===== src/rtl/cmp8_arbiter.sv =====
// Round-robin shared 8-bit magnitude comparator: NREQ requesters, two-stage pipeline
// (operand register S1, comparator + result register S2), id-tagged results.

module cmp8
(
  input  logic [7:0] a,
  input  logic [7:0] b,
  output logic       greater,
  output logic       less
);

  assign greater = (a > b);
  assign less    = (a < b);

endmodule

module cmp8_arbiter #(
  parameter int NREQ = 4
) (
  input  logic                          clk,
  input  logic                          rst_n,
  input  logic [NREQ-1:0]               req_valid,
  output logic [NREQ-1:0]               req_ready,
  input  logic [NREQ*8-1:0]             req_a,
  input  logic [NREQ*8-1:0]             req_b,
  output logic                          res_valid,
  input  logic                          res_ready,
  output logic [$clog2(NREQ)-1:0]       res_id,
  output logic                          res_gt,
  output logic                          res_lt,
  output logic                          res_eq,
  output logic                          busy
);

  localparam int ID_W = $clog2(NREQ);

  // Handshake: a transfer happens on a rising edge where valid & ready are both 1.
  // Producers hold valid and data until that edge; ready never looks at the data.

  logic [ID_W-1:0] ptr;
  logic            s1_full;
  logic [7:0]      s1_a;
  logic [7:0]      s1_b;
  logic [ID_W-1:0] s1_id;
  logic            s2_full;
  logic [ID_W-1:0] s2_id;
  logic            s2_gt;
  logic            s2_lt;
  logic            s2_eq;

  logic            s2_free;
  logic            s1_free;
  logic            found;
  logic [ID_W-1:0] gnt_id;
  logic [ID_W-1:0] cand;
  logic            accept;
  logic            cmp_gt;
  logic            cmp_lt;

  assign s2_free = !s2_full || res_ready;
  assign s1_free = !s1_full || s2_free;

  // Search starts just after the last granted id, so the most recent winner goes last.
  always_comb begin
    found     = 1'b0;
    gnt_id    = '0;
    cand      = '0;
    req_ready = '0;
    for (int k = 1; k <= NREQ; k++) begin
      cand = ID_W'((int'(ptr) + k) % NREQ);
      if (!found && req_valid[cand]) begin
        found  = 1'b1;
        gnt_id = cand;
      end
    end
    if (s1_free && found) begin
      req_ready[gnt_id] = 1'b1;
    end
  end

  assign accept = |(req_valid & req_ready);

  cmp8 u_cmp8 (
    .a       (s1_a),
    .b       (s1_b),
    .greater (cmp_gt),
    .less    (cmp_lt)
  );

  always_ff @(posedge clk) begin
    if (!rst_n) begin
      ptr     <= ID_W'(NREQ - 1);
      s1_full <= 1'b0;
      s1_a    <= '0;
      s1_b    <= '0;
      s1_id   <= '0;
    end else begin
      if (accept) begin
        ptr     <= gnt_id;
        s1_full <= 1'b1;
        s1_a    <= req_a[8*gnt_id +: 8];
        s1_b    <= req_b[8*gnt_id +: 8];
        s1_id   <= gnt_id;
      end else if (s2_free) begin
        s1_full <= 1'b0;
      end
    end
  end

  // S2 loads whenever it frees up; an empty S1 leaves the old flags but clears s2_full.
  always_ff @(posedge clk) begin
    if (!rst_n) begin
      s2_full <= 1'b0;
      s2_id   <= '0;
      s2_gt   <= 1'b0;
      s2_lt   <= 1'b0;
      s2_eq   <= 1'b0;
    end else if (s2_free) begin
      s2_full <= s1_full;
      if (s1_full) begin
        s2_id <= s1_id;
        s2_gt <= cmp_gt;
        s2_lt <= cmp_lt;
        s2_eq <= !cmp_gt && !cmp_lt;
      end
    end
  end

  assign res_valid = s2_full;
  assign res_id    = s2_id;
  assign res_gt    = s2_gt;
  assign res_lt    = s2_lt;
  assign res_eq    = s2_eq;
  assign busy      = s1_full || s2_full;

endmodule


===== config.mk =====
export PLATFORM = asap7
export DESIGN_NAME = cmp8_arbiter
export DESIGN_NICKNAME = d
export VERILOG_FILES = /design/src/rtl/cmp8_arbiter.sv
export SDC_FILE = /design/constraint.sdc
export NUM_CORES = 1
export LEC_CHECK = 0
export ABC_AREA = 1
export BUFFER_PORTS_ARGS = -buffer_cell BUFx2_ASAP7_75t_R
export CORE_MARGIN = 0.75
export CORE_UTILIZATION = 54
export CORNER = WC
export CTS_CLUSTER_DIAMETER = 8
export DETAILED_ROUTE_END_ITERATION = 12
export HOLD_SLACK_MARGIN = 15.0
export PLACE_DENSITY = 0.81
export SLEW_MARGIN = 0
export SYNTH_ARGS = -nofsm -noshare
export SYNTH_HDL_FRONTEND = slang
export SYNTH_SLANG_ARGS = --single-unit

===== constraint.sdc =====
# times in ps, capacitances in fF
create_clock -name clk -period 690 [get_ports clk]
set_clock_uncertainty 10 [all_clocks]
set_input_delay 103.5 -clock clk [delete_from_list [all_inputs] [get_ports clk]]
set_output_delay 103.5 -clock clk [all_outputs]
set_load 2 [all_outputs]

==> out/metrics.csv, run 1 <==
metric;value;unit
status;finished clean;
Max IR drop VDD;2.51;mV
DR DRC count;0;
DRT Wirelength;690;microns
endpoint type of the worst setup path;output port;
CP most frequent cell;NAND2x1;
die area;93.8;sq um
PortBufs;81;
Power per Cell Area;9010;mW/mm^2
Gate Count Post-Synth;319;
Cell variety after synth;28;
initial DRC count;25;
drt first pass iters;2;
Hold Fails Final Rpt;0;
Worst-path clk slew;79;ps
max cap viols;0;
grt ovf;0;
Crit path buffers/inverters;4;
average vias per placed instance;6.24;
core area;66.0;sq um
mapped cell area;36.2;sq um
syn_nets;390;
area delta synth->final;20.1;%
Hold Path Depth;3;
Starting Density;54.8;%
setup_tns;0;ps
WHS;34.1;ps
gr usage total;9.49;%
CP startpoint kind;flip-flop;
final RePlAce weighted congestion;0.557;
Setup CP Type;reg -> out;
fin area;43.5;sq um
CP max stage cell;DFFHQNx1;
Crit path depth;11;
clk buf depth;2;
R2R depth;14;
fmax;1.50;GHz
pre-CTS setup slack;67.5;ps
Max Transition Viols Final;0;
number of fill cells;368;
Final Power;392;uW
TritonCTS Sinks;27;
worst-path fanout max;22;
Final setup viols;0;
Ys Warns;1;
number of routed nets with antenna violations;0;
CTS Hold Bufs;0;
largest net degree at the start of global routing;23;
antenna cells;0;
nets;468;
Slew @ Worst Pin;236;ps
leakage power;0.459;uW
average wire per standard cell;1.51;microns
placed cell area;42.5;sq um
CP top delay family;simple AND/OR/NAND/NOR gates;
die height;9.69;microns
CP cell instances;BUFx6f, INVx2, NAND2x1, NAND2x1, NAND2x2, INVx1, NAND2x1, AND2x6, OAI21x1, NOR2x1, BUFx2;
synthesized flop and latch total;27;
crit path DAT;554;ps
CTS tree;done;
syn_area_per_cell;0.113;sq um
HPWL after DPL;588;microns
vias in the first global route;2869;
Yosys top cell area share;21.7;%
post-route minimum period;667;ps
HP Class;in -> reg;
top cells by area, synth;DFFHQNx1, AOI21x1, OAI21x1;
I/O Pins;82;
required time of the critical path;577;ps
Vias;2845;
Rows;30;
Worst slew margin;26.2;%
first-pass GRT wire length;1140;microns
total CTS buffers;3;
FF/Latch Area;7.87;sq um
die width;9.69;microns
RSZ-0062 raised after global routing;false;
CTS H-tree lvls;1;
post-synthesis sequential area ratio;21.7;%
Worst-Skew Late Latency;80;ps
cell type with the largest total area after synthesis;DFFHQNx1;
share of layout cells above drive strength 1;36.1;%
CP peak stage delay;96;ps
Tcrit/Tclk final;96.7;%
area of the multi-input gates;24.5;sq um
CTS root buf;BUFx2;
Setup WS post-layout;22.6;ps
[power by group]
| part | internal, uW | switching (uW) |
|---|---|---|
| sequential | 61.7 | 10.3 |
| clock | 14.9 | 11.6 |
| combinational | 117 | 176 |
[Yosys cell counts (all sizes together)]
cell type,instances
AND2,12
XOR2,1
OR3,21
OAI21,30
AOI22,2
XNOR2,2
AO21,17
DFFHQN,27
OR2,1
OA21,11
INV,45
NAND2,31
MAJ,2
NAND3,8
AOI21,47
OA211,2
AND3,3
BUF,18
NOR2,39
[worst register-to-register path: cells and delay by family (launching register included)]
kind                   cells  stage delay [ps]
flip-flops                 1               96
AO/OA/AOI/OAI              3              111
buffers and inverters      5              176
AND/OR/NAND/NOR            6              196
[per-stage QoR]
step	instances	utilization, %
after global routing	456	65.8
after CTS	455	65.7
after global placement	450	64.3
after detailed placement	450	64.3
after floorplan	319	-
final	456	65.8
[state kept, by name, indices dropped and copies added (netlist names)]
register and count:
ptr 2, res_eq 1, res_gt 1, res_id 2, res_lt 1, res_valid 1
s1_a 8, s1_b 8, s1_full 1, s1_id 2
[placed cells by master, fill, tap and decap left out]
cell type | synthesis | final
AND2x2 | 11 | 10
AND2x4 | 1 | 1
AND2x6 | 0 | 1
AND3x1 | 3 | 3
AO21x1 | 17 | 17
AOI21x1 | 47 | 47
AOI22x1 | 2 | 2
BUFx2 | 7 | 93
BUFx24 | 0 | 1
BUFx6f | 2 | 1
DFFHQNx1 | 27 | 27
INVx1 | 42 | 42
INVx2 | 2 | 2
INVx4 | 1 | 1
MAJx2 | 2 | 2
NAND2x1 | 26 | 26
NAND2x2 | 5 | 5
NAND3x1 | 8 | 8
NOR2x1 | 31 | 30
NOR2x2 | 8 | 9
OA211x2 | 2 | 2
OA21x2 | 11 | 11
OAI21x1 | 30 | 30
OR2x2 | 1 | 1
OR3x1 | 21 | 21
XNOR2x2 | 2 | 2
XOR2x2 | 1 | 1
[final cells by class]
type,instances,share of cell area (%)
Clock buffer,4,1.51
Multi-Input combinational cell,229,56.3
Sequential cell,27,18.1
Timing Repair Buffer,91,15.4
Inverter,45,4.69
Tap cell,60,4.02
[layer usage]
metal  wire length (microns)  part of all wire [%]  up-vias  track usage (%)
M7                         0                     0        -                0
M6                         0                     0        0                0
M5                        39                   5.7        0             2.96
M4                        45                   6.5       55             1.08
M3                       355                    51      167             21.4
M2                       250                    36     1429             20.0
M1                         -                     -     1194                -
[final timing paths]
| path | start | end | slack, ps |
|---|---|---|---|
| max | ptr[0] | req_ready[3] | 23 |
| min | req_a[28] | s1_a[4] | 34 |
| max reg2reg | ptr[0] | s1_a[2] | 100 |
| min reg2reg | res_id[0] | res_id[0] | 65 |
[what timing repair did]
item                       4_1_cts  5_1_grt
setup endpoints to repair        4        4
pin swaps                        0        1
setup buffers                    1        1
resized for setup                3        3
[kinds of logic after synthesis]
group	after synthesis	share of synthesized area, %
adders and majority gates	2	0.725
AOI/OAI and AO/OA	109	33.5
buffers and inverters	63	11.1
and+or+nand+nor	115	31.7
DFF	27	21.7
xor gates and xnor gates	3	1.33
(Power assumes the default switching activity.)
==> inputs of run 2 (changes only) <==
Settings changed: CORE_MARGIN 0.75 to 1.
==> out/metrics.csv, run 2 (same netlist as run 1, synthesis figures left out) <==
metric;value;unit;change
status;finished clean;;
most frequent cells in the layout;BUFx2, AOI21x1, INVx1, NOR2x1, OAI21x1;;
fin area;43.6;sq um;+0.17%
core area;66.0;sq um;unchanged
CTS tree;done;;
HP Class;in -> reg;;
Setup CP Type;reg -> out;;
Final setup viols;0;;unchanged
CP peak stage delay;94;ps;-2 ps
max cap viols;0;;unchanged
Crit path buffers/inverters;3;;-1
share of layout cells above drive strength 1;36.1;%;unchanged
total CTS buffers;3;;unchanged
commonest non-fill, non-tap cell in the layout;BUFx2;;
Power per Cell Area;8970;mW/mm^2;-0.38%
Worst-Skew Late Latency;80;ps;about the same
area delta synth->final;20.3;%;
Max Transition Viols Final;0;;unchanged
initial DRC count;48;;+92%
Vias;2945;;+3.5%
placed cell area;42.5;sq um;unchanged
largest net degree at the start of global routing;23;;unchanged
CP startpoint kind;flip-flop;;
Slew @ Worst Pin;193;ps;-42.7 ps
WL M3;382;microns;+7.6%
Hold Fails Final Rpt;0;;unchanged
Worst slew margin;39.6;%;+13 points
gr usage total;9.05;%;-0.44 points
HPWL after DPL;627;microns;+6.6%
CTS H-tree lvls;1;;unchanged
DR DRC count;0;;unchanged
Routed M2 length;237;microns;-5.2%
final RePlAce weighted congestion;0.531;;-4.5%
endpoint type of the worst setup path;output port;;
worst-path fanout max;15;;-32%
DR WL M4;68;microns;+51%
average wire per standard cell;1.62;microns;+7.1%
vias in the first global route;3012;;+5.0%
DRT Wirelength;739;microns;+7.1%
nets;468;;unchanged
Max IR drop VDD;2.68;mV;+6.6%
crit path DAT;546;ps;-8 ps
I/O Pins;82;;unchanged
Worst-path clk slew;77;ps;-2 ps
Starting Density;54.8;%;unchanged
Tcrit/Tclk final;95.6;%;-1.1 points
PortBufs;81;;unchanged
die width;10.2;microns;+5.2%
clk buf depth;2;;unchanged
CP cell instances;BUFx6f, INVx2, NAND2x1, AOI21x1, AOI21x1, NAND2x1, NAND2x2, NOR2x2, NAND2x2, NOR2x1, BUFx2;;
fmax;1.52;GHz;+1.2%
average vias per placed instance;6.46;;+3.5%
post-route minimum period;660;ps;-7.85 ps
number of routed nets with antenna violations;0;;unchanged
CTS root buf;BUFx2;;
RSZ-0062 raised after global routing;false;;
drt first pass iters;3;;+1
CTS Hold Bufs;0;;unchanged
Rows;30;;unchanged
die area;104;sq um;+11%
TritonCTS Sinks;27;;unchanged
grt ovf;0;;unchanged
antenna cells;0;;unchanged
CP max stage cell;DFFHQNx1;;
first-pass GRT wire length;1210;microns;+6.2%
setup_tns;0;ps;unchanged
Top Registers;s1_a (8), s1_b (8);;
required time of the critical path;577;ps;about the same
die height;10.2;microns;+5.2%
CP top delay family;simple AND/OR/NAND/NOR gates;;
leakage power;0.461;uW;+0.54%
[run 2: cell types whose count changed in the layout (fill, tap and decap cells not counted)]
cell,change
AND2x4,+1
BUFx2,-1
[run 2: repair_timing]
item	CTS	global route
pin swaps	0	1
resized for setup	2	4
gates cloned	0	1
setup buffers	1	0
setup endpoints to repair	4	4
[run 2: tightest hold or removal path: cells and delay by family]
family,cells,cell delay (ps)
buffers and inverters,1,25
AO/OA/AOI/OAI,1,16
AND/OR/NAND/NOR,1,15
[run 2: per-stage QoR]
step	util (%)	hold WS, ps	total power [uW]	std cells	worst slack [ps]
after floorplan	-	65.6	343	319	131
after global placement	64.3	67.5	358	450	75.6
after detailed placement	64.3	68.3	361	450	68.5
after CTS	65.6	32.1	389	455	0.515
after global routing	66.0	31.3	408	456	5.22
final	66.0	34.6	391	456	30.5
[run 2: cell type report]
cell class | count | area [sq um]
Multi-Input combinational cell | 230 | 24.6
Fill cell | 395 | 22.5
Sequential cell | 27 | 7.87
Timing Repair Buffer | 90 | 6.63
Inverter | 45 | 2.04
Tap cell | 60 | 1.75
Clock buffer | 4 | 0.656
[run 2: power breakdown]
part	internal [uW]	switching [uW]	leakage, uW
clock	14.9	11.5	0.0127
sequential	61.6	10.3	0.0776
combinational	117	175	0.371
[run 2: per-layer routing]
layer  track usage, %  part of all wire [%]
M5               4.03                   6.8
M6                  0                     0
M3               19.2                    52
M2               18.2                    32
M7                  0                     0
M4               2.50                   9.2
[run 2: path summary, 6_finish.rpt]
kind / startpoint / endpoint / slack (ps) / cells past startpoint
max: ptr[0] / req_ready[0] / 30 / 11
min: req_a[27] / s1_a[3] / 35 / 3
max reg2reg: ptr[0] / s1_a[7] / 82 / 14
min reg2reg: res_id[0] / res_id[0] / 67 / 1
